This design was run with a modified .lib file in place of the original IHP SG13G2 PDK's. Gate delays, capacitances and power were changed (see the excerpt below), so these are not the results of the original IHP SG13G2. The PDK's .lef, .gds and wire RC files are unchanged.

--- src/rtl/video_scanout_reader.sv ---
// video_scanout_reader
// Fetches one 384-pixel scanline (64 words of six 4-bit pixels) from the
// shared video RAM over a request/grant port. Words go into a 2-entry
// prefetch FIFO, and a word register feeds one nibble per pixel strobe.
//
// Ports:
//   clk, reset_n           system clock, async active-low reset
//   line_start, line_num   start scanout of a line (pulse + line index)
//   pix_en                 pixel strobe
//   mem_req/addr/gnt/data  RAM read port (data valid the cycle after grant)
//   pixel, pixel_valid     registered pixel output
//   line_done              pulse after the 384th pixel
//   underrun               sticky: a pixel was demanded with no data
//
// state  | meaning
// IDLE   | no line active, pixel strobes ignored
// FETCH  | issuing reads for the current line, pixels may be emitted
// DRAIN  | all 64 words granted, emitting the remaining pixels

module video_scanout_reader (
    input  logic        clk,
    input  logic        reset_n,
    input  logic        line_start,
    input  logic [7:0]  line_num,
    input  logic        pix_en,
    output logic        mem_req,
    output logic [13:0] mem_addr,
    input  logic        mem_gnt,
    input  logic [23:0] mem_data,
    output logic [3:0]  pixel,
    output logic        pixel_valid,
    output logic        line_done,
    output logic        underrun
);

    typedef enum logic [1:0] {S_IDLE, S_FETCH, S_DRAIN} state_t;

    localparam logic [8:0] PIX_PER_LINE = 9'd384;

    state_t      state_q, state_d;
    logic [7:0]  line_q, line_d;
    logic [5:0]  word_cnt_q, word_cnt_d;
    logic        inflight_q, inflight_d;
    logic [23:0] fifo_mem_q [2];
    logic [23:0] fifo_mem_d [2];
    logic        fifo_wp_q, fifo_wp_d;
    logic        fifo_rp_q, fifo_rp_d;
    logic [1:0]  fifo_cnt_q, fifo_cnt_d;
    logic [5:0]  pop_cnt_q, pop_cnt_d;     // line word index of the FIFO head
    logic        sh_vld_q, sh_vld_d;
    logic [5:0]  sh_word_q, sh_word_d;     // line word index held in the shifter
    logic [23:0] sh_data_q, sh_data_d;
    logic [8:0]  pix_cnt_q, pix_cnt_d;
    logic [5:0]  pix_word_q, pix_word_d;   // word/nibble of the next pixel due
    logic [2:0]  pix_nib_q, pix_nib_d;
    logic [3:0]  pixel_q, pixel_d;
    logic        pixel_valid_q, pixel_valid_d;
    logic        line_done_q, line_done_d;
    logic        underrun_q, underrun_d;

    logic [2:0]  occ;
    logic        gnt_ok, fifo_ne, sh_hit, sh_stale, head_hit;
    logic        emit, last_nib, avail, load;
    logic [23:0] fifo_head, cur_word;

    function automatic logic [3:0] nib_sel(input logic [23:0] w, input logic [2:0] i);
        case (i)
            3'd0:    nib_sel = w[23:20];
            3'd1:    nib_sel = w[19:16];
            3'd2:    nib_sel = w[15:12];
            3'd3:    nib_sel = w[11:8];
            3'd4:    nib_sel = w[7:4];
            3'd5:    nib_sel = w[3:0];
            default: nib_sel = 4'h0;
        endcase
    endfunction

    assign occ       = {1'b0, fifo_cnt_q} + {2'b00, inflight_q};
    assign mem_req   = (state_q == S_FETCH) && (occ < 3'd2);
    assign mem_addr  = {line_q, word_cnt_q};
    assign gnt_ok    = mem_req && mem_gnt;
    assign fifo_ne   = (fifo_cnt_q != 2'd0);
    assign fifo_head = fifo_mem_q[fifo_rp_q];

    // Alignment is kept by word index: words older than the pixel position
    // (left behind by underruns) are dropped instead of being displayed.
    assign sh_hit    = sh_vld_q && (sh_word_q == pix_word_q);
    assign sh_stale  = sh_vld_q && (sh_word_q < pix_word_q);
    assign head_hit  = fifo_ne && (pop_cnt_q == pix_word_q);
    assign emit      = pix_en && (state_q != S_IDLE) && (pix_cnt_q != PIX_PER_LINE) && !line_start;
    assign last_nib  = (pix_nib_q == 3'd5);
    assign avail     = sh_hit || head_hit;
    assign cur_word  = sh_hit ? sh_data_q : fifo_head;
    assign load      = fifo_ne && (!sh_vld_q || sh_stale || (emit && sh_hit && last_nib));

    always_comb begin
        state_d       = state_q;
        line_d        = line_q;
        word_cnt_d    = word_cnt_q;
        inflight_d    = gnt_ok;
        fifo_mem_d    = fifo_mem_q;
        fifo_wp_d     = fifo_wp_q;
        fifo_rp_d     = fifo_rp_q;
        fifo_cnt_d    = fifo_cnt_q;
        pop_cnt_d     = pop_cnt_q;
        sh_vld_d      = sh_vld_q;
        sh_word_d     = sh_word_q;
        sh_data_d     = sh_data_q;
        pix_cnt_d     = pix_cnt_q;
        pix_word_d    = pix_word_q;
        pix_nib_d     = pix_nib_q;
        pixel_d       = pixel_q;
        pixel_valid_d = 1'b0;
        line_done_d   = 1'b0;
        underrun_d    = underrun_q;

        if (gnt_ok) begin
            word_cnt_d = word_cnt_q + 6'd1;
            if (word_cnt_q == 6'd63) begin
                state_d = S_DRAIN;
            end
        end

        if (state_q == S_DRAIN && pix_cnt_q == PIX_PER_LINE) begin
            state_d     = S_IDLE;
            line_done_d = 1'b1;
        end

        if (inflight_q) begin
            fifo_mem_d[fifo_wp_q] = mem_data;
            fifo_wp_d             = ~fifo_wp_q;
        end
        if (load) begin
            fifo_rp_d = ~fifo_rp_q;
            pop_cnt_d = pop_cnt_q + 6'd1;
        end
        case ({inflight_q, load})
            2'b10:   fifo_cnt_d = fifo_cnt_q + 2'd1;
            2'b01:   fifo_cnt_d = fifo_cnt_q - 2'd1;
            default: fifo_cnt_d = fifo_cnt_q;
        endcase

        if (load) begin
            sh_vld_d  = 1'b1;
            sh_data_d = fifo_head;
            sh_word_d = pop_cnt_q;
        end else if (sh_stale || (emit && sh_hit && last_nib)) begin
            sh_vld_d  = 1'b0;
        end

        if (emit) begin
            pixel_valid_d = 1'b1;
            pixel_d       = avail ? nib_sel(cur_word, pix_nib_q) : 4'h0;
            if (!avail) begin
                underrun_d = 1'b1;
            end
            pix_cnt_d = pix_cnt_q + 9'd1;
            if (last_nib) begin
                pix_nib_d  = 3'd0;
                pix_word_d = pix_word_q + 6'd1;
            end else begin
                pix_nib_d  = pix_nib_q + 3'd1;
            end
        end

        // Restart wins over everything; a read granted now or last cycle
        // belongs to the old line and must not reach the new one.
        if (line_start) begin
            state_d    = S_FETCH;
            line_d     = line_num;
            word_cnt_d = 6'd0;
            inflight_d = 1'b0;
            fifo_wp_d  = 1'b0;
            fifo_rp_d  = 1'b0;
            fifo_cnt_d = 2'd0;
            pop_cnt_d  = 6'd0;
            sh_vld_d   = 1'b0;
            pix_cnt_d  = 9'd0;
            pix_word_d = 6'd0;
            pix_nib_d  = 3'd0;
            underrun_d = 1'b0;
        end
    end

    always_ff @(posedge clk or negedge reset_n) begin
        if (!reset_n) begin
            state_q       <= S_IDLE;
            line_q        <= 8'd0;
            word_cnt_q    <= 6'd0;
            inflight_q    <= 1'b0;
            fifo_mem_q[0] <= 24'd0;
            fifo_mem_q[1] <= 24'd0;
            fifo_wp_q     <= 1'b0;
            fifo_rp_q     <= 1'b0;
            fifo_cnt_q    <= 2'd0;
            pop_cnt_q     <= 6'd0;
            sh_vld_q      <= 1'b0;
            sh_word_q     <= 6'd0;
            sh_data_q     <= 24'd0;
            pix_cnt_q     <= 9'd0;
            pix_word_q    <= 6'd0;
            pix_nib_q     <= 3'd0;
            pixel_q       <= 4'd0;
            pixel_valid_q <= 1'b0;
            line_done_q   <= 1'b0;
            underrun_q    <= 1'b0;
        end else begin
            state_q       <= state_d;
            line_q        <= line_d;
            word_cnt_q    <= word_cnt_d;
            inflight_q    <= inflight_d;
            fifo_mem_q    <= fifo_mem_d;
            fifo_wp_q     <= fifo_wp_d;
            fifo_rp_q     <= fifo_rp_d;
            fifo_cnt_q    <= fifo_cnt_d;
            pop_cnt_q     <= pop_cnt_d;
            sh_vld_q      <= sh_vld_d;
            sh_word_q     <= sh_word_d;
            sh_data_q     <= sh_data_d;
            pix_cnt_q     <= pix_cnt_d;
            pix_word_q    <= pix_word_d;
            pix_nib_q     <= pix_nib_d;
            pixel_q       <= pixel_d;
            pixel_valid_q <= pixel_valid_d;
            line_done_q   <= line_done_d;
            underrun_q    <= underrun_d;
        end
    end

    assign pixel       = pixel_q;
    assign pixel_valid = pixel_valid_q;
    assign line_done   = line_done_q;
    assign underrun    = underrun_q;

endmodule
--- config.mk ---
export PLATFORM = ihp-sg13g2
export DESIGN_NAME = video_scanout_reader
export DESIGN_NICKNAME = d
export VERILOG_FILES = /design/src/rtl/video_scanout_reader.sv
export SDC_FILE = /design/constraint.sdc
export NUM_CORES = 1
export LEC_CHECK = 0
export ABC_AREA = 1
export BUFFER_PORTS_ARGS = -buffer_cell sg13g2_buf_1
export CAP_MARGIN = 10
export CORE_MARGIN = 20
export CORE_UTILIZATION = 25
export DETAILED_ROUTE_END_ITERATION = 16
export LIB_FILES = /design/modified/sg13g2_stdcell_typ_1p20V_25C.lib
export MAX_ROUTING_LAYER = Metal4
export PLACE_DENSITY = 0.47
export SLEW_MARGIN = 20
export SYNTH_ARGS = -nofsm -noshare
export SYNTH_HDL_FRONTEND = slang
export SYNTH_SLANG_ARGS = --single-unit
--- constraint.sdc ---
create_clock -name clk -period 1.32 [get_ports clk]
set_clock_uncertainty 0.05 [all_clocks]
set_input_delay 0.264 -clock clk [delete_from_list [all_inputs] [get_ports clk]]
set_output_delay 0.264 -clock clk [all_outputs]
set_load 0.01 [all_outputs]
--- ihp-sg13g2_excerpts/config.mk ---
# From ihp-sg13g2/config.mk (excerpt)
# A value set with ?= is a default, which the design's own settings replace.
export DONT_USE_CELLS += \
sg13g2_lgcp_1 \
sg13g2_sighold \
sg13g2_slgcp_1 \
sg13g2_dfrbp_2
export IO_PLACER_V ?= Metal2
export IO_PLACER_H ?= Metal3
export MIN_ROUTING_LAYER    ?= Metal2
export MAX_ROUTING_LAYER    ?= Metal5
--- ihp-sg13g2_excerpts/tech.lef ---
# From ihp-sg13g2/lef/sg13g2_tech.lef (excerpt)
LAYER Metal1
  TYPE ROUTING ;
  DIRECTION HORIZONTAL ;
  PITCH 0.42 ;
  WIDTH 0.16 ;
END Metal1
LAYER Metal2
  TYPE ROUTING ;
  DIRECTION VERTICAL ;
  PITCH 0.48 ;
  WIDTH 0.20 ;
END Metal2
LAYER Metal3
  TYPE ROUTING ;
  DIRECTION HORIZONTAL ;
  PITCH 0.42 ;
  WIDTH 0.20 ;
END Metal3
LAYER Metal4
  TYPE ROUTING ;
  DIRECTION VERTICAL ;
  PITCH 0.48 ;
  WIDTH 0.20 ;
END Metal4
LAYER Metal5
  TYPE ROUTING ;
  DIRECTION HORIZONTAL ;
  PITCH 0.42 ;
  WIDTH 0.20 ;
END Metal5
# From ihp-sg13g2/lef/sg13g2_stdcell.lef (excerpt)
SITE CoreSite
  CLASS CORE ;
  SIZE 0.48 BY 3.78 ;
END CoreSite
--- ihp-sg13g2_excerpts/setRC.tcl ---
# From ihp-sg13g2/setRC.tcl (excerpt)
# Resistance in kohm and capacitance in pF, per um of wire. Final timing uses extracted values instead.
set_layer_rc -layer Metal2 -resistance 2.53519E-03 -capacitance 1.69121E-04
set_layer_rc -layer Metal3 -resistance 1.54329E-03 -capacitance 1.82832E-04
set_layer_rc -layer Metal4 -resistance 6.31424E-04 -capacitance 1.66454E-04
set_layer_rc -layer Metal5 -resistance 6.84051E-04 -capacitance 8.57431E-05
set_wire_rc -signal -resistance 2.07259E-03 -capacitance 1.73072E-04
set_wire_rc -clock -resistance 2.48603E-03 -capacitance 1.44812E-04
--- ihp-sg13g2_excerpts/modified/cells.lib ---
/* modified .lib: these are not the original PDK's values */
/* Excerpt of the modified library that the flow read. It holds, for a selection of cell families,
   the type with the most total area after synthesis of run 1. Some cells of the worst setup path
   after layout of run 1 are included. Delay tables are given for some arcs of that path, cut to the
   rows and columns near its slews and loads. The other tables are samples, cut to their first index
   points. Other cells, attributes and tables are omitted. */
/* /design/modified/sg13g2_stdcell_typ_1p20V_25C.lib (modified) */
library (sg13g2_stdcell_typ_1p20V_25C) {
  delay_model : table_lookup;
  capacitive_load_unit (1,pf);
  leakage_power_unit : "1pW";
  time_unit : "1ns";
  voltage_unit : "1V";
  input_threshold_pct_fall : 50;
  input_threshold_pct_rise : 50;
  nom_voltage : 1.2;
  output_threshold_pct_fall : 50;
  output_threshold_pct_rise : 50;
  slew_lower_threshold_pct_fall : 20;
  slew_lower_threshold_pct_rise : 20;
  slew_upper_threshold_pct_fall : 80;
  slew_upper_threshold_pct_rise : 80;
  power_lut_template (POWER_7x7ds1) {
    variable_1 : input_transition_time;
    variable_2 : total_output_net_capacitance;
  }
  lu_table_template (TIMING_DELAY_7x7ds1) {
    variable_1 : input_net_transition;
    variable_2 : total_output_net_capacitance;
  }
  power_lut_template (passive_POWER_7x1ds1) {
    variable_1 : input_transition_time;
  }
  cell (sg13g2_a21oi_1) {
    area : 9.072;
    cell_leakage_power : 274.745;
    pin (Y) {
      direction : "output";
      function : "!((A1*A2)+B1)";
      max_capacitance : 0.3;
      internal_power () {
        related_pin : "B1";
        rise_power (POWER_7x7ds1) {
          index_1 ("0.0186, 0.0966, 0.174");
          index_2 ("0.001, 0.0234, 0.039");
          values ( \
            "0.00220478, 0.00264468, 0.0026041", \
            "0.00214634, 0.00240001, 0.00244723", \
            "0.00229774, 0.00232475, 0.00238325" \
          );
        }
      }
    }
    pin (A1) {
      direction : "input";
      capacitance : 0.0029235;
    }
    pin (A2) {
      direction : "input";
      capacitance : 0.00295801;
    }
    pin (B1) {
      direction : "input";
      capacitance : 0.00279194;
    }
  }
  cell (sg13g2_a21oi_2) {
    area : 14.5152;
    pin (Y) {
      direction : "output";
      function : "!((A1*A2)+B1)";
      max_capacitance : 0.6;
      timing () {
        related_pin : "A2";
        timing_sense : negative_unate;
        timing_type : combinational;
        cell_fall (TIMING_DELAY_7x7ds1) {
          index_1 ("0.0186, 0.0966");
          index_2 ("0.001, 0.0468");
          values ( \
            "0.0411324, 0.139304", \
            "0.0693875, 0.177065" \
          );
        }
      }
    }
    pin (A1) {
      direction : "input";
      capacitance : 0.00563865;
    }
    pin (A2) {
      direction : "input";
      capacitance : 0.00589787;
    }
    pin (B1) {
      direction : "input";
      capacitance : 0.00547091;
    }
  }
  cell (sg13g2_buf_1) {
    area : 7.2576;
    pin (X) {
      direction : "output";
      function : "A";
      max_capacitance : 0.3;
      timing () {
        related_pin : "A";
        timing_sense : positive_unate;
        timing_type : combinational;
        cell_rise (TIMING_DELAY_7x7ds1) {
          index_1 ("0.0186, 0.0966, 0.174");
          index_2 ("0.001, 0.0234");
          values ( \
            "0.0472159, 0.109549", \
            "0.0788256, 0.141767", \
            "0.0985986, 0.16224" \
          );
        }
      }
    }
    pin (A) {
      direction : "input";
      capacitance : 0.00205968;
    }
  }
  cell (sg13g2_buf_8) {
    area : 23.5872;
    cell_leakage_power : 1191.43;
    pin (X) {
      direction : "output";
      function : "A";
      max_capacitance : 2.4;
    }
    pin (A) {
      direction : "input";
      capacitance : 0.00779486;
    }
  }
  cell (sg13g2_dfrbpq_1) {
    area : 48.9888;
    cell_leakage_power : 648.355;
    pin (Q) {
      direction : "output";
      function : "IQ";
      max_capacitance : 0.3;
      timing () {
        related_pin : "CLK";
        timing_sense : non_unate;
        timing_type : rising_edge;
        cell_fall (TIMING_DELAY_7x7ds1) {
          index_1 ("0.0186, 0.0966, 0.174");
          index_2 ("0.001, 0.0234");
          values ( \
            "0.194399, 0.263489", \
            "0.241786, 0.311035", \
            "0.273643, 0.342855" \
          );
        }
      }
    }
    pin (CLK) {
      direction : "input";
      capacitance : 0.00276968;
      internal_power () {
        rise_power (passive_POWER_7x1ds1) {
          index_1 ("0.0186, 0.0966");
          values ( \
            "0.0112677, 0.0108737" \
          );
        }
      }
    }
    pin (D) {
      direction : "input";
      capacitance : 0.00141962;
    }
    pin (RESET_B) {
      direction : "input";
      capacitance : 0.00508666;
    }
    ff (IQ,IQN) {
      clear : "RESET_B'";
      clocked_on : "CLK";
      next_state : "D";
    }
  }
  cell (sg13g2_inv_1) {
    area : 5.4432;
    cell_leakage_power : 73.7137;
    pin (Y) {
      direction : "output";
      function : "!(A)";
      max_capacitance : 0.3;
    }
    pin (A) {
      direction : "input";
      capacitance : 0.00318287;
    }
  }
  cell (sg13g2_inv_2) {
    area : 7.2576;
    pin (Y) {
      direction : "output";
      function : "!(A)";
      max_capacitance : 0.6;
      timing () {
        related_pin : "A";
        timing_sense : negative_unate;
        timing_type : combinational;
        cell_rise (TIMING_DELAY_7x7ds1) {
          index_1 ("0.0186, 0.0966, 0.174");
          index_2 ("0.001, 0.0468");
          values ( \
            "0.0155572, 0.0733428", \
            "0.0292872, 0.110243", \
            "0.0359541, 0.139291" \
          );
        }
      }
    }
    pin (A) {
      direction : "input";
      capacitance : 0.00629912;
    }
  }
  cell (sg13g2_mux2_1) {
    area : 18.144;
    cell_leakage_power : 492.678;
    pin (X) {
      direction : "output";
      function : "(!S*A0)+(S*A1)";
      max_capacitance : 0.3;
      timing () {
        related_pin : "A0";
        timing_sense : positive_unate;
        timing_type : combinational;
        cell_rise (TIMING_DELAY_7x7ds1) {
          index_1 ("0.0186, 0.0966");
          index_2 ("0.001, 0.0234, 0.039");
          values ( \
            "0.0723191, 0.136964, 0.177597", \
            "0.104828, 0.169777, 0.210499" \
          );
        }
      }
    }
    pin (A0) {
      direction : "input";
      capacitance : 0.0035313;
    }
    pin (A1) {
      direction : "input";
      capacitance : 0.00366345;
    }
    pin (S) {
      direction : "input";
      capacitance : 0.00641389;
    }
  }
  cell (sg13g2_nand2_1) {
    area : 7.2576;
    cell_leakage_power : 123.493;
    pin (Y) {
      direction : "output";
      function : "!(A*B)";
      max_capacitance : 0.3;
      internal_power () {
        related_pin : "B";
        rise_power (POWER_7x7ds1) {
          index_1 ("0.0186, 0.0966, 0.174");
          index_2 ("0.001, 0.0234");
          values ( \
            "0.00161125, 0.00173311", \
            "0.00148524, 0.00162067", \
            "0.00158133, 0.00156973" \
          );
        }
      }
    }
    pin (A) {
      direction : "input";
      capacitance : 0.00251076;
    }
    pin (B) {
      direction : "input";
      capacitance : 0.00259096;
    }
  }
  cell (sg13g2_nand2_2) {
    area : 10.8864;
    pin (Y) {
      direction : "output";
      function : "!(A*B)";
      max_capacitance : 0.6;
      timing () {
        related_pin : "B";
        timing_sense : negative_unate;
        timing_type : combinational;
        cell_fall (TIMING_DELAY_7x7ds1) {
          index_1 ("0.0186, 0.0966, 0.174");
          index_2 ("0.001, 0.0468, 0.078");
          values ( \
            "0.032869, 0.130521, 0.195683", \
            "0.0562084, 0.16675, 0.232614", \
            "0.0693118, 0.197669, 0.266517" \
          );
        }
      }
    }
    pin (A) {
      direction : "input";
      capacitance : 0.00486471;
    }
    pin (B) {
      direction : "input";
      capacitance : 0.00497042;
    }
  }
  cell (sg13g2_nand3_1) {
    area : 9.072;
    pin (Y) {
      direction : "output";
      function : "!(A*B*C)";
      max_capacitance : 0.3;
      timing () {
        related_pin : "C";
        timing_sense : negative_unate;
        timing_type : combinational;
        cell_fall (TIMING_DELAY_7x7ds1) {
          index_1 ("0.0186, 0.0966, 0.174");
          index_2 ("0.001, 0.0234, 0.039");
          values ( \
            "0.0560081, 0.188663, 0.279734", \
            "0.081235, 0.219288, 0.310847", \
            "0.0978912, 0.245179, 0.337945" \
          );
        }
      }
    }
    pin (A) {
      direction : "input";
      capacitance : 0.0025054;
    }
    pin (B) {
      direction : "input";
      capacitance : 0.00261826;
    }
    pin (C) {
      direction : "input";
      capacitance : 0.00259188;
    }
  }
  cell (sg13g2_nor2_1) {
    area : 7.2576;
    cell_leakage_power : 140.97;
    pin (Y) {
      direction : "output";
      function : "!(A+B)";
      max_capacitance : 0.3;
    }
    pin (A) {
      direction : "input";
      capacitance : 0.00374004;
    }
    pin (B) {
      direction : "input";
      capacitance : 0.00359044;
    }
  }
  cell (sg13g2_nor2_2) {
    area : 10.8864;
    pin (Y) {
      direction : "output";
      function : "!(A+B)";
      max_capacitance : 0.3;
      timing () {
        related_pin : "A";
        timing_sense : negative_unate;
        timing_type : combinational;
        cell_rise (TIMING_DELAY_7x7ds1) {
          index_1 ("0.0186, 0.0966, 0.174");
          index_2 ("0.001, 0.0234");
          values ( \
            "0.0417583, 0.112575", \
            "0.0664918, 0.145112", \
            "0.0790658, 0.170374" \
          );
        }
      }
    }
    pin (A) {
      direction : "input";
      capacitance : 0.00713808;
    }
    pin (B) {
      direction : "input";
      capacitance : 0.00689331;
    }
  }
  cell (sg13g2_o21ai_1) {
    area : 9.072;
    cell_leakage_power : 309.002;
    pin (Y) {
      direction : "output";
      function : "!((A1+A2)*B1)";
      max_capacitance : 0.3;
      timing () {
        related_pin : "A1";
        timing_sense : negative_unate;
        timing_type : combinational;
        cell_rise (TIMING_DELAY_7x7ds1) {
          index_1 ("0.0186, 0.0966, 0.174");
          index_2 ("0.001, 0.0234, 0.039");
          values ( \
            "0.0915729, 0.306369, 0.453448", \
            "0.130627, 0.350764, 0.498231", \
            "0.156021, 0.388758, 0.536765" \
          );
        }
      }
    }
    pin (A1) {
      direction : "input";
      capacitance : 0.00360756;
    }
    pin (A2) {
      direction : "input";
      capacitance : 0.00357444;
    }
    pin (B1) {
      direction : "input";
      capacitance : 0.0034343;
    }
  }
  cell (sg13g2_xnor2_1) {
    area : 14.5152;
    cell_leakage_power : 301.889;
    pin (Y) {
      direction : "output";
      function : "!(A^B)";
      max_capacitance : 0.3;
      timing () {
        related_pin : "A";
        timing_sense : non_unate;
        timing_type : combinational;
        cell_rise (TIMING_DELAY_7x7ds1) {
          index_1 ("0.0186, 0.0966, 0.174");
          index_2 ("0.001, 0.0234");
          values ( \
            "0.0495005, 0.169638", \
            "0.0745634, 0.198911", \
            "0.090133, 0.224194" \
          );
        }
      }
    }
    pin (A) {
      direction : "input";
      capacitance : 0.00713967;
    }
    pin (B) {
      direction : "input";
      capacitance : 0.00646215;
    }
  }
}
Results with the modified .lib:
Word-level counts from Yosys, hierarchy flattened:

Index checks and enable logic that the tools add are counted.

* register bits after elaboration: 131
* input bits: 37
* output and inout bits: 22
* logic and storage cells: 126

* add/subtract/negate cells: 8
* order comparisons: 5
* eq/ne operators: 15
* multiplexer cells: 40
* bitwise logic cells: 4
* reduce and logical (&&, ||, !) cells: 34

Operators with widths (count)
* 24-bit 2-to-1 mux: 5
* 48-bit bitwise mux: 1
* 6-bit 2-to-1 mux: 7
* 24-bit demux with 1-bit select: 1
* 4-bit case mux with 6 select lines: 1
* 6-bit by 1-bit adder with 6-bit output, second input constant: 3
* 9-bit 2-to-1 mux: 2
* 2-bit nonzero test: 7
* 1-bit logical AND: 13
* 1-bit 2-to-1 mux: 13
* 6-bit equality test: 2
* 3-bit nonzero test: 4
* 2-bit 2-to-1 mux: 5
* 9-bit by 1-bit adder with 9-bit output, second input constant: 1
* 9-bit equality test, second input constant: 1
* 3-bit 2-to-1 mux: 3
* 9-bit inequality test, second input constant: 1
* 3-bit by 2-bit equality test with 1-bit output, second input constant: 2
* 3-bit equality test, second input constant: 2
* 6-bit equality test, second input constant: 1
* 6-bit < comparator: 1
* 2-bit AND reduction: 3
* 2-bit by 1-bit equality test with 1-bit output, second input constant: 2
* 2-bit equality test, second input constant: 2
* 16 further kinds: 23

Logic depth before layout (Yosys ltp):

Gate-level depths: netlist of run 1.

* word-level depth: 11
* depth in mapped cells: 17
* gate-level depth less buffers: 14

Worst setup path after synthesis of run 1:

OpenSTA, ideal clock, no wires.

* path kind: register -> register
* from: register pix_word_q[1]
* to: register fifo_rp_q
* setup time: 170 ps
* arrival time: 1129 ps
* data required time: 1100 ps
* slack: -29 ps
* cell stages (with the launch flop): 16
* path buffers: 3
* clock period less this slack: 1349 ps
* cell sequence: dfrbpq_1 -> inv_4 -> nand2_2 -> nand3_1 -> nor2_1 -> nand3_1 -> buf_4 -> inv_8 -> nand2_2 -> nand3_1 -> nand2_2 -> buf_8 -> inv_8 -> buf_16 -> nand3_1 -> o21ai_1

* word-level cells in the longest chain between the ends: 7
* elaborated cells on any way between the ends: 10
* classes of those cells: order compare: 1; eq/ne: 1; reduce/logical: 8

Ends and longest elaborated chain
* from (decl): line 54 `logic [5:0] pix_word_q, pix_word_d;`
* from (signal assigned): line 221 `pix_word_q <= pix_word_d;`
* parallel branches: the longest is 4 deep, another holds 6-bit < comparator
* 1-bit logical OR *: line 94 `assign load = fifo_ne && (!sh_vld_q || sh_stale || (emit && sh_hit && last_nib));`
* 1-bit logical AND *: line 94
* 2-bit nonzero test (no source line) *
* to (signal assigned): line 214 `fifo_rp_q <= fifo_rp_d;`
* to (decl): line 47 `logic fifo_rp_q, fifo_rp_d;`

Every way passes the cells marked *.
A chain may end at the register's enable or synchronous reset.

Worst setup path in the final report of run 1:

* from: register pix_cnt_q[5]
* to: register pix_word_q[0]

* word-level cells in the longest chain between the ends: 5

Ends and longest elaborated chain
* from (decl): line 53 `logic [8:0] pix_cnt_q, pix_cnt_d;`
* from (signal assigned): line 220 `pix_cnt_q <= pix_cnt_d;`
* 9-bit inequality test: line 90 `assign emit = pix_en && (state_q != S_IDLE) && (pix_cnt_q != PIX_PER_LINE) && !line_start;`
* 1-bit logical AND (2 in series): line 90
* 2-bit nonzero test (no source line)
* 2-bit AND reduction (no source line)

Every way passes these cells.

Use of the excerpt's cells after synthesis of run 1:

Cells by type
* dfrbpq_1: count 131, total area 6417.5 µm²
* nand2_1: count 127, total area 921.7 µm²
* a21oi_1: count 87, total area 789.3 µm²
* nor2_1: count 76, total area 551.6 µm²
* o21ai_1: count 54, total area 489.9 µm²
* inv_1: count 74, total area 402.8 µm²
* a21oi_2: count 23, total area 333.8 µm²
* nand3_1: count 35, total area 317.5 µm²
* mux2_1: count 15, total area 272.2 µm²
* nand2_2: count 18, total area 196.0 µm²
* buf_8: count 7, total area 165.1 µm²
* buf_1: count 22, total area 159.7 µm²
* inv_2: count 13, total area 94.3 µm²
* nor2_2: count 3, total area 32.7 µm²
* xnor2_1: count 2, total area 29.0 µm²
* other types (13): count 74, total area 771.1 µm²
* all cells: count 761, total area 11944.2 µm²

Worst setup path after layout of run 1, arc by arc:

Extracted parasitics: loads include the wires, and delays are computed at the effective capacitance, not at the whole load.

* path kind: register -> register
* launch clock arrival: 0.3288 ns

Arcs
* dfrbpq_1: arc CLK -> Q, edges rise -> fall, wire delay to the input 0.0000 ns, input slew 0.0206 ns, fanout 2, load 0.0094 pF, cell delay 0.2214 ns, output arrival 0.5501 ns
* inv_2: arc A -> Y, edges fall -> rise, wire delay to the input 0.0000 ns, input slew 0.0471 ns, fanout 2, load 0.0112 pF, cell delay 0.0352 ns, output arrival 0.5854 ns
* nand2_2: arc B -> Y, edges rise -> fall, wire delay to the input 0.0001 ns, input slew 0.0294 ns, fanout 1, load 0.0079 pF, cell delay 0.0510 ns, output arrival 0.6365 ns
* nor2_2: arc A -> Y, edges fall -> rise, wire delay to the input 0.0000 ns, input slew 0.0347 ns, fanout 1, load 0.0033 pF, cell delay 0.0543 ns, output arrival 0.6908 ns
* nand3_1: arc C -> Y, edges rise -> fall, wire delay to the input 0.0000 ns, input slew 0.0377 ns, fanout 2, load 0.0122 pF, cell delay 0.1292 ns, output arrival 0.8201 ns
* nand3_1: arc C -> Y, edges fall -> rise, wire delay to the input 0.0002 ns, input slew 0.1205 ns, fanout 2, load 0.0104 pF, cell delay 0.1002 ns, output arrival 0.9206 ns
* buf_1: arc A -> X, edges rise -> rise, wire delay to the input 0.0001 ns, input slew 0.0749 ns, fanout 1, load 0.0028 pF, cell delay 0.0750 ns, output arrival 0.9956 ns
* buf_1: arc A -> X, edges rise -> rise, wire delay to the input 0.0000 ns, input slew 0.0225 ns, fanout 1, load 0.0045 pF, cell delay 0.0585 ns, output arrival 1.0541 ns
* buf_1: arc A -> X, edges rise -> rise, wire delay to the input 0.0001 ns, input slew 0.0264 ns, fanout 1, load 0.0033 pF, cell delay 0.0567 ns, output arrival 1.1109 ns
* buf_1: arc A -> X, edges rise -> rise, wire delay to the input 0.0000 ns, input slew 0.0224 ns, fanout 1, load 0.0078 pF, cell delay 0.0675 ns, output arrival 1.1784 ns
* buf_1: arc A -> X, edges rise -> rise, wire delay to the input 0.0001 ns, input slew 0.0383 ns, fanout 1, load 0.0077 pF, cell delay 0.0740 ns, output arrival 1.2525 ns
* buf_1: arc A -> X, edges rise -> rise, wire delay to the input 0.0001 ns, input slew 0.0387 ns, fanout 1, load 0.0033 pF, cell delay 0.0617 ns, output arrival 1.3143 ns
* buf_1: arc A -> X, edges rise -> rise, wire delay to the input 0.0000 ns, input slew 0.0228 ns, fanout 1, load 0.0057 pF, cell delay 0.0621 ns, output arrival 1.3765 ns
* buf_1: arc A -> X, edges rise -> rise, wire delay to the input 0.0001 ns, input slew 0.0310 ns, fanout 1, load 0.0051 pF, cell delay 0.0636 ns, output arrival 1.4402 ns
* buf_1: arc A -> X, edges rise -> rise, wire delay to the input 0.0000 ns, input slew 0.0289 ns, fanout 1, load 0.0063 pF, cell delay 0.0662 ns, output arrival 1.5064 ns
* a21oi_2: arc A2 -> Y, edges rise -> fall, wire delay to the input 0.0000 ns, input slew 0.0332 ns, fanout 1, load 0.0053 pF, cell delay 0.0559 ns, output arrival 1.5623 ns

* arrival time: 1.5624 ns
* data required time: 1.4443 ns
* slack: -0.1181 ns

Results with the modified .lib:
==> qor.csv, run 1 <==
stage,metric,value,unit
synth,synthCells,761,
critical_path,cp_max_fo,2,
sta,rsz0062_at_grt,true,
cells_and_area,fin_nets,1088,
synth,syn_area,11940,µm²
sta,fin_ws,-118.1,ps
sta,relSlewSlack,88.25,%
min_path,min_path_cells,3,
power,p_switching,3.812,mW
die,taps,0,
cts,cts_tree,built,
critical_path,crit_type,flop to flop,
die,dieArea,66860,µm²
cells_and_area,fillers,3120,
cells_and_area,multi_input_area,4752,µm²
status,status,"finished, violations left",
sta,final_hold_viol_count,0,
synth,synth-seq-area-share,53.73,%
cts,cts_htree_levels,5,
cts,clk_latency,330,ps
cells_and_area,instances_no_fill,1054,
routing,route.detailed.drc,0,
sta,fin_crit,1438,ps
die,initial_core_util,25.38,%
die,coreArea,47060,µm²
synth,synth_top_flop_cell,dfrbpq_1,
sta,fin_crit_sh,108.9,%
synth,ys_types,28,
grt,grt_overflow_total,0,
critical_path,r2r_slack,-120,ps
cts,clock_sinks,131,
power,irDropWorstVdd,12.53,mV
grt,grt_max_degree,17,
routing,viasPerCell,5.455,
routing,ant_nets,0,
critical_path,r2r-end,pix_word_q[0],
cells_and_area,diodes,0,
grt,antenna_found_initial,0,
placed_design,io_buffers,58,
die,dieWidth,258.6,µm
routing,wl,24.81,mm
power,p_per_area,983.7,nW/µm²
sta,tns,-3671,ps
sta,slew_violations,0,
synth,ys_seq_elements,131,
critical_path,path_cells,inv_2 -> nand2_2 -> nor2_2 -> nand3_1 -> nand3_1 -> buf_1 -> buf_1 -> buf_1 -> buf_1 -> buf_1 -> buf_1 -> buf_1 -> buf_1 -> buf_1 -> a21oi_2,
critical_path,crit_slowest_cell,dfrbpq_1,
power,p_comb_share,23.2,%
grt,grt_usage,6.866,%
sta,worst_pin_slew,294.6,ps
synth,ys_warn_count,1,
routing,vias,5750,
cts,ctsLongestPathBuffers,3,
placed_design,hpwl,18.75,mm
cts,root_buffer,buf_8,
sta,whs,61.73,ps
critical_path,worstSetupStartpointType,flop,
sta,finalSetupViolations,44,
critical_path,rr_worst_depth,15,
cells_and_area,register_area,6443,µm²
cts,hold_buffers,0,
status,violations,"fanout limit, setup timing",
cts,clk_pin_slew,20,ps
grt,grt_pass1_wl,38.50,mm
critical_path,cpLargestDelayFamily,buffers and inverters,
power,switching_share,24.11,%
die,die_h,258.6,µm
routing,dr_wl_metal3,11.52,mm
routing,first_pass_iters,4,
critical_path,path_common_cell,buf_1,
cells_and_area,layout-drive-gt1-share,25.62,%
sta,max_freq,695.4,MHz
min_path,min_path_type,input port to flop,
critical_path,crit_required,1440,ps
synth,synth_fp_nets,798,
power,power.share.clock,28.5,%
power,p_int,12.00,mW
min_path,holdPathEnd,fifo_mem_q[9],
cts,cts_buffers,49,
die,io_pins,59,
die,num_rows,57,
sta,drv_fanout,1,
grt,grt_pass1_vias,6059,
critical_path,endpoint_kind,flop,
job,max_cap_violations,0,
critical_path,cp_num_buf_inv,10,
placed_design,dp_cells,959,
critical_path,worstReg2RegStart,pix_cnt_q[5],
critical_path,critPathMaxStageDelay,220,ps
power,power_frac_seq,48.3,%
routing,wire_per_inst,23.53,µm
placed_design,gp_congestion,0.6082,
critical_path,arrival,1560,ps
cells_and_area,syn_to_final_growth,34.56,%
power,leakage,2598,nW
synth,avgSynthCellArea,15.70,µm²
routing,initialDrtViolationCount,199,
routing,wl_metal4,124,µm
routing,drt-metal2-wl,13.16,mm
min_path,min_from,mem_data[9],
[layout by cell type, fill, tap and decap left out]
master	count
a21o_1	1
a21oi_1	77
a21oi_2	33
buf_1	195
buf_16	19
buf_2	39
buf_4	11
buf_8	64
dfrbpq_1	117
dfrbpq_2	14
inv_1	74
inv_2	16
inv_4	2
inv_8	2
mux2_1	12
mux2_2	3
nand2_1	96
nand2_2	49
nand2b_1	20
nand3_1	35
nand4_1	5
nor2_1	64
nor2_2	15
nor2b_1	22
nor3_1	7
nor3_2	2
nor4_1	2
nor4_2	1
o21ai_1	54
xnor2_1	2
xor2_1	1
[worst register-to-register path: stages (launching register included)]
cell,delay (ps)
dfrbpq_1,220
inv_2,40
nand2_2,50
nor2_2,50
nand3_1,130
nand3_1,100
buf_1,80
buf_1,60
buf_1,60
buf_1,70
buf_1,70
buf_1,60
buf_1,60
buf_1,60
buf_1,70
a21oi_2,60
[layer usage]
layer | track usage [%] | part of all wire [%] | up-vias
Metal1 | - | - | 3149
Metal2 | 11.41 | 53 | 2560
Metal3 | 8.697 | 46 | 41
Metal4 | 0 | 0.50 | 0
Metal5 | - | 0 | -
[through the flow]
stage          worst slack (ps)  power [mW]  instance area [µm²]  util, %
3_3_place_gp             -185.3       10.89                13630    28.96
4_1_cts                  -105.5       15.64                15500    32.94
3_5_place_dp             -153.0       10.89                13630    28.96
5_1_grt                  -265.8       16.63                16070    34.15
2_1_floorplan             5.418       9.716                11950        -
6_report                 -118.1       15.81                16070    34.15
[synth_stat cells, types with 7 or more instances]
library cell,count,area [µm²]
dfrbpq_1,131,6418
nand2_1,127,921.7
a21oi_1,87,789.3
nor2_1,76,551.6
inv_1,74,402.8
o21ai_1,54,489.9
nand3_1,35,317.5
a21oi_2,23,333.8
buf_1,22,159.7
nor2b_1,22,199.6
nand2b_1,20,181.4
nand2_2,18,196.0
mux2_1,15,272.2
inv_2,13,94.35
nor3_1,8,72.58
buf_8,7,165.1
[cell type report]
class                           instances  area share [%]
Clock buffer                           51           9.449
Clock inverter                          3          0.1016
Inverter                               91           3.488
Multi-Input combinational cell        501           29.57
Sequential cell                       131           40.09
Timing Repair Buffer                  277           17.31
[power by group through the flow]
stage | Combinational [mW] | Sequential [mW] | Clock, mW
floorplan | 2.16 | 7.55 | 0
global placement | 3.22 | 7.66 | 0
detailed placement | 3.23 | 7.66 | 0
CTS | 3.43 | 7.64 | 4.57
global route | 4.12 | 7.73 | 4.77
finish | 3.67 | 7.63 | 4.50
[worst max path at each step]
stage / from / endpoint / slack [ps] / cells after the start
after global routing: pix_cnt_q[0] / pix_word_q[0] / -270 / 15
after floorplan: pix_word_q[0] / fifo_rp_q / 5 / 15
after CTS: pix_word_q[4] / pop_cnt_q[5] / -110 / 12
after detailed placement: line_start / pix_nib_q[2] / -150 / 7
after global placement: pix_cnt_q[8] / pop_cnt_q[5] / -190 / 11
final: pix_cnt_q[5] / pix_word_q[0] / -120 / 15
[registers in the layout (all words and copies together), names as in the netlist, 2 cells and up]
register	count
fifo_cnt_q	2
pix_cnt_q	9
word_cnt_q	6
fifo_mem_q	48
pop_cnt_q	6
pix_word_q	6
line_q	8
pix_nib_q	3
sh_data_q	24
pixel	4
state_q	2
sh_word_q	6
[timing repair]
action | CTS | global route
pin swaps | 24 | 33
setup buffers | 14 | 29
endpoints found under the setup margin | 46 | 62
resized for setup | 44 | 73
[cells by family (layout without fill, tap and decap cells)]
kind of cell    Yosys count  in the layout  synth area share, %
mux                      15             15                2.279
buf+inv                 129            422                8.446
simple gates            318            318                21.57
xor+xnor                  3              3               0.3646
compound gates          165            165                13.61
flops                   131            131                53.73
(Power assumes the default switching activity.)
==> run 2, diff against run 1 <==
Settings changed: CTS_BUF_LIST set to sg13g2_buf_4, MAX_ROUTING_LAYER Metal4 to not set.
Results with the modified .lib:
==> run 2 against run 1 <==
Worst hold slack got worse by 25 ps. Fmax fell by 2.0%. Final cell count rose by 1.0%. Cell area fell by 1.4%. The flow still finishes with violations (fanout limit, setup timing). First-iteration DRC count fell by 11%. Highest routed layer unchanged. Combinational power rose by 17%.
==> qor.csv, run 2 (synthesis gave the netlist of run 1 again) <==
stage,metric,value,unit
grt,grtUsagemetal2,11.45,%
sta,final_hold_viol_count,0,
placed_design,gp_congestion,0.4932,
critical_path,crit_required,1470,ps
die,io_pins,59,
sta,drv_fanout,1,
critical_path,crit_slowest_cell,dfrbpq_2,
critical_path,path_cells,buf_1 -> nand2b_1 -> nand2_1 -> nor2_1 -> nand3_1 -> buf_4 -> inv_8 -> nand2_2 -> nand3_1 -> nand2_2 -> inv_8 -> buf_1 -> buf_8 -> nor2_1 -> a21oi_2,
sta,fin_ws,-146.9,ps
routing,first_pass_iters,4,
cells_and_area,layout-drive-gt1-share,26.48,%
cells_and_area,instances_no_fill,1065,
job,max_cap_violations,0,
sta,finalSetupViolations,43,
placed_design,io_buffers,58,
critical_path,endpoint,sh_data_q[18],
cts,cts_htree_levels,5,
cts,cts_buffers,49,
routing,route.detailed.drc,0,
cells_and_area,largest_reg_flops,48,
critical_path,critPathMaxStageDelay,260,ps
sta,slew_violations,0,
critical_path,worstSetupStartpointType,flop,
critical_path,arrival,1620,ps
cells_and_area,fin_nets,1099,
sta,tns,-4507,ps
cells_and_area,layout.cells.most_common,buf_1,
grt,grt_pass1_vias,6006,
critical_path,worstReg2RegStart,pix_word_q[1],
critical_path,cpLargestDelayFamily,simple AND/OR/NAND/NOR gates,
grt,grt.metal4_usage,0,%
cells_and_area,top_register,fifo_mem_q,
routing,ant_nets,0,
grt,grt_usage,4.989,%
die,coreArea,47060,µm²
min_path,min_path_type,input port to flop,
grt,use_metal3,8.749,%
critical_path,r2r-end,sh_data_q[18],
sta,max_freq,681.7,MHz
routing,vias,5725,
status,status,"finished, violations left",
routing,wl,24.80,mm
status,violations,"fanout limit, setup timing",
critical_path,endpoint_kind,flop,
critical_path,cp_max_fo,8,
critical_path,critPathLaunch,pix_word_q[1],
grt,grt_max_degree,17,
critical_path,r2r_slack,-150,ps
cells_and_area,syn_to_final_growth,32.64,%
sta,fin_crit_sh,111.1,%
cells_and_area,top_regs,"fifo_mem_q: 48 flops, sh_data_q: 24 flops, pix_cnt_q: 9 flops",
sta,fin_crit,1467,ps
cells_and_area,diodes,0,
power,p_per_area,894.7,nW/µm²
cells_and_area,mostFrequentLayoutCells,"buf_1 (197), dfrbpq_1 (119), nand2_1 (100)",
routing,viasPerCell,5.376,
power,leakage,2593,nW
grt,antenna_found_initial,0,
cts,cts_tree,built,
power,irDropWorstVdd,22.22,mV
die,die_h,258.6,µm
die,num_rows,57,
sta,worst_pin_slew,299.2,ps
critical_path,worst-path-stages,15,
placed_design,hpwl,18.75,mm
sta,relSlewSlack,88.07,%
sta,rsz0062_at_grt,true,
cts,root_buffer,buf_4,
die,taps,0,
placed_design,dp_cells,959,
cts,clk_latency,360,ps
die,dieWidth,258.6,µm
grt,grt_busiest_layer,Metal2,
cells_and_area,fin_util,33.67,%
critical_path,rr_worst_depth,15,
routing,initialDrtViolationCount,178,
cts,clk_pin_slew,40,ps
critical_path,cp_num_buf_inv,6,
cts,ctsLongestPathBuffers,3,
grt,grt_pass1_wl,38.56,mm
die,initial_core_util,25.38,%
die,dieArea,66860,µm²
routing,wire_per_inst,23.29,µm
critical_path,crit_type,flop to flop,
grt,grt_overflow_total,0,
cts,clock_sinks,131,
==> run 2: cell count changes in the layout (fill, tap and decap cells not counted), sizes merged <==
cell	delta
dlygate4sd3	+9
inv	+2
==> run 2: worst min-delay path by stage <==
stage                      start              to  slack, ps  depth (start not counted)
floorplan           pix_cnt_q[1]    pix_cnt_q[1]        280                          2
global placement        underrun        underrun        290                          2
detailed placement      pixel[1]        pixel[1]        280                          2
CTS                  mem_data[9]   fifo_mem_q[9]         10                          3
global route        mem_data[20]  fifo_mem_q[20]          1                          3
finish               mem_data[9]   fifo_mem_q[9]         40                          3
==> run 2: repair_timing <==
action / in CTS / in global routing
gates resized for setup: 65 / 78
pin swaps: 18 / 40
setup buffers: 13 / 36
endpoints found under the setup margin: 46 / 59
hold buffers: 0 / 9
hold endpoints to repair: 0 / 9
==> run 2: layout make-up <==
type	instances	area (µm²)
clock buffer	49	711.2
timing repair buffer	288	3290
multi-input combinational	501	4819
inverter	91	557.0
clock inverter	5	27.22
sequential	131	6439
fill	3158	31210
==> run 2: power breakdown <==
group	internal (mW)	switching, mW	total, mW
clock network	1.15	1.09	2.24
registers	7.19	0.449	7.64
logic	2.24	2.06	4.30
==> run 2: stage by stage <==
stage	setup slack, ps	cell area, µm²	hold WS [ps]	power (mW)
after global routing	-262.0	15840	1.402	15.02
after global placement	-185.3	13630	289.5	10.89
after detailed placement	-153.0	13630	283.6	10.89
final	-146.9	15840	37.08	14.17
after CTS	-115.9	14970	9.671	13.83
after floorplan	5.418	11950	278.1	9.716
==> run 2: routing by layer <==
layer	share of wire (%)	wire length, µm	vias up
Metal1	-	-	3175
Metal2	53	13090	2507
Metal3	46	11510	43
Metal4	0.78	194	0
Metal5	0	0	-
==> run 2: worst register-to-register path, stage by stage (launching register included) <==
cell,delay (ps)
dfrbpq_2,260
buf_1,70
nand2b_1,30
nand2_1,60
nor2_1,80
nand3_1,90
buf_4,100
inv_8,20
nand2_2,30
nand3_1,50
nand2_2,120
inv_8,70
buf_1,90
buf_8,80
nor2_1,40
a21oi_2,60
==> run 3, diff against run 2 <==
Settings changed: CELL_PAD_IN_SITES_DETAIL_PLACEMENT set to 1, CELL_PAD_IN_SITES_GLOBAL_PLACEMENT set to 1, PLACE_DENSITY 0.47 to 0.55, SKIP_LAST_GASP set to 1.
Results with the modified .lib:
==> run 3 against run 2 <==
First-iteration DRC count is 3.4% higher. Via count grew 3.8%. Utilization is 1.3 points higher. The run still ends with fanout limit, setup timing unresolved. Cell area up 3.8%.
==> qor.csv, run 3 (synthesis gave the netlist of run 1 again) <==
stage,metric,value,unit
cells_and_area,fin_nets,1139,
die,num_rows,57,
critical_path,critPathMaxStageDelay,240,ps
critical_path,cp_num_buf_inv,8,
cts,cts_tree,built,
cells_and_area,register_area,6452,µm²
die,taps,0,
grt,grt_usage,5.346,%
die,die_h,258.6,µm
critical_path,cpLargestDelayFamily,simple AND/OR/NAND/NOR gates,
die,dieArea,66860,µm²
sta,tns,-6409,ps
sta,worst_pin_slew,266.3,ps
cells_and_area,layout-drive-gt1-share,26.15,%
cts,clk_pin_slew,40,ps
routing,vias,5942,
routing,initialDrtViolationCount,184,
sta,fin_crit,1522,ps
power,irDropWorstVdd,12.98,mV
cells_and_area,top_register,fifo_mem_q,
routing,dr_wl_metal3,11.63,mm
sta,slew_violations,0,
min_path,min_path_type,input port to flop,
cells_and_area,diodes,0,
placed_design,gp_congestion,0.4877,
placed_design,dp_cells,977,
routing,drt-metal2-wl,15.18,mm
sta,drv_fanout,1,
sta,relSlewSlack,89.38,%
placed_design,hpwl,20.05,mm
grt,grt_overflow_total,0,
routing,viasPerCell,5.377,
cells_and_area,fillers,3354,
grt,grt_pass1_wl,41.75,mm
cts,cts_htree_levels,5,
cells_and_area,largest_reg_flops,48,
placed_design,pre_cts_slack,-242.6,ps
critical_path,r2r_slack,-200,ps
status,status,"finished, violations left",
routing,ant_nets,0,
die,io_pins,59,
cells_and_area,multi_input_area,4810,µm²
grt,grt_pass1_vias,6555,
power,leakage,2475,nW
routing,first_pass_iters,4,
sta,finalSetupViolations,45,
cells_and_area,top_regs,"fifo_mem_q: 48 flops, sh_data_q: 24 flops, pix_cnt_q: 9 flops",
routing,route.detailed.drc,0,
die,initial_core_util,25.38,%
sta,max_freq,657.0,MHz
cells_and_area,layout.cells.most_common,buf_1,
sta,rsz0062_at_grt,true,
critical_path,arrival,1680,ps
critical_path,crit_required,1480,ps
critical_path,worstSetupStartpointType,flop,
cells_and_area,instances_no_fill,1105,
cts,ctsLongestPathBuffers,3,
cts,clk_latency,360,ps
cells_and_area,syn_to_final_growth,37.72,%
power,finalPower,14.81,mW
cells_and_area,mostFrequentLayoutCells,"buf_1 (225), dfrbpq_1 (112), nand2_1 (105)",
cts,root_buffer,buf_4,
die,coreArea,47060,µm²
critical_path,crit_type,flop to flop,
grt,antenna_found_initial,0,
sta,fin_crit_sh,115.3,%
status,violations,"fanout limit, setup timing",
critical_path,path_cells,nand2_2 -> nor2_2 -> nand3_1 -> nand3_1 -> buf_2 -> inv_2 -> nand2_2 -> nand3_1 -> nand2_2 -> buf_8 -> inv_16 -> buf_16 -> buf_16 -> buf_16 -> buf_8 -> a21oi_2,
grt,grt_max_degree,17,
routing,wl_metal4,87,µm
job,max_cap_violations,0,
critical_path,endpoint_kind,flop,
placed_design,io_buffers,58,
power,p_per_area,900.2,nW/µm²
critical_path,crit_slowest_cell,dfrbpq_2,
cts,clock_sinks,131,
routing,wire_per_inst,24.34,µm
sta,final_hold_viol_count,0,
cts,cts_buffers,49,
die,dieWidth,258.6,µm
critical_path,cp_max_fo,7,
sta,fin_ws,-202.1,ps
routing,wl,26.90,mm
-- run 3: cell type report --
cell class / count / share of cell area [%]
multi-input cells: 501 / 29.24
clock buffers: 49 / 4.324
flip-flops and latches: 131 / 39.22
clock inverters: 5 / 0.1655
inverters: 91 / 3.508
repair buffers: 328 / 23.54
-- run 3: worst reg2reg max path, stage by stage, from the launching register on --
cell and delay, ps:
dfrbpq_2 240, nand2_2 70, nor2_2 60, nand3_1 130
nand3_1 90, buf_2 90, inv_2 30, nand2_2 30
nand3_1 90, nand2_2 60, buf_8 90, inv_16 30
buf_16 70, buf_16 70, buf_16 80, buf_8 70
a21oi_2 50
-- run 3: final timing paths --
check                                   from        endpoint  depth (start not counted)
worst min-delay path            mem_data[14]  fifo_mem_q[14]                          3
max in group asynchronous            reset_n    pix_cnt_q[4]                          3
worst max-delay path            pix_cnt_q[7]   sh_data_q[13]                         16
min in group asynchronous            reset_n   word_cnt_q[5]                          1
worst max register to register  pix_cnt_q[7]   sh_data_q[13]                         16
worst min register to register      pixel[1]        pixel[1]                          2
-- run 3: repair_timing --
item / 4_1_cts / 5_1_grt
resized for setup: 63 / 113
hold buffers: 0 / 17
endpoints found under the setup margin: 46 / 66
pin swaps: 29 / 39
setup buffers: 31 / 37
hold endpoints to repair: 0 / 17
-- run 3: per-stage QoR --
step                utilization [%]  area [µm²]  hold WS [ps]
global placement              29.37       13820         284.2
detailed placement            29.37       13820         287.1
finish                        34.96       16450         42.21
global route                  34.96       16450         1.747
CTS                           32.42       15250         5.870
floorplan                         -       11950         278.1
-- run 3: metal layers --
metal / track usage, % / part of all wire (%)
Metal2: 13.01 / 56
Metal3: 8.790 / 43
Metal4: 0 / 0.32
Metal5: 0 / 0
-- run 3: power breakdown --
part           internal [mW]  switching, mW
Combinational           2.65           2.27
Sequential              7.21          0.470
Clock                   1.15           1.06
Total                   11.0           3.80
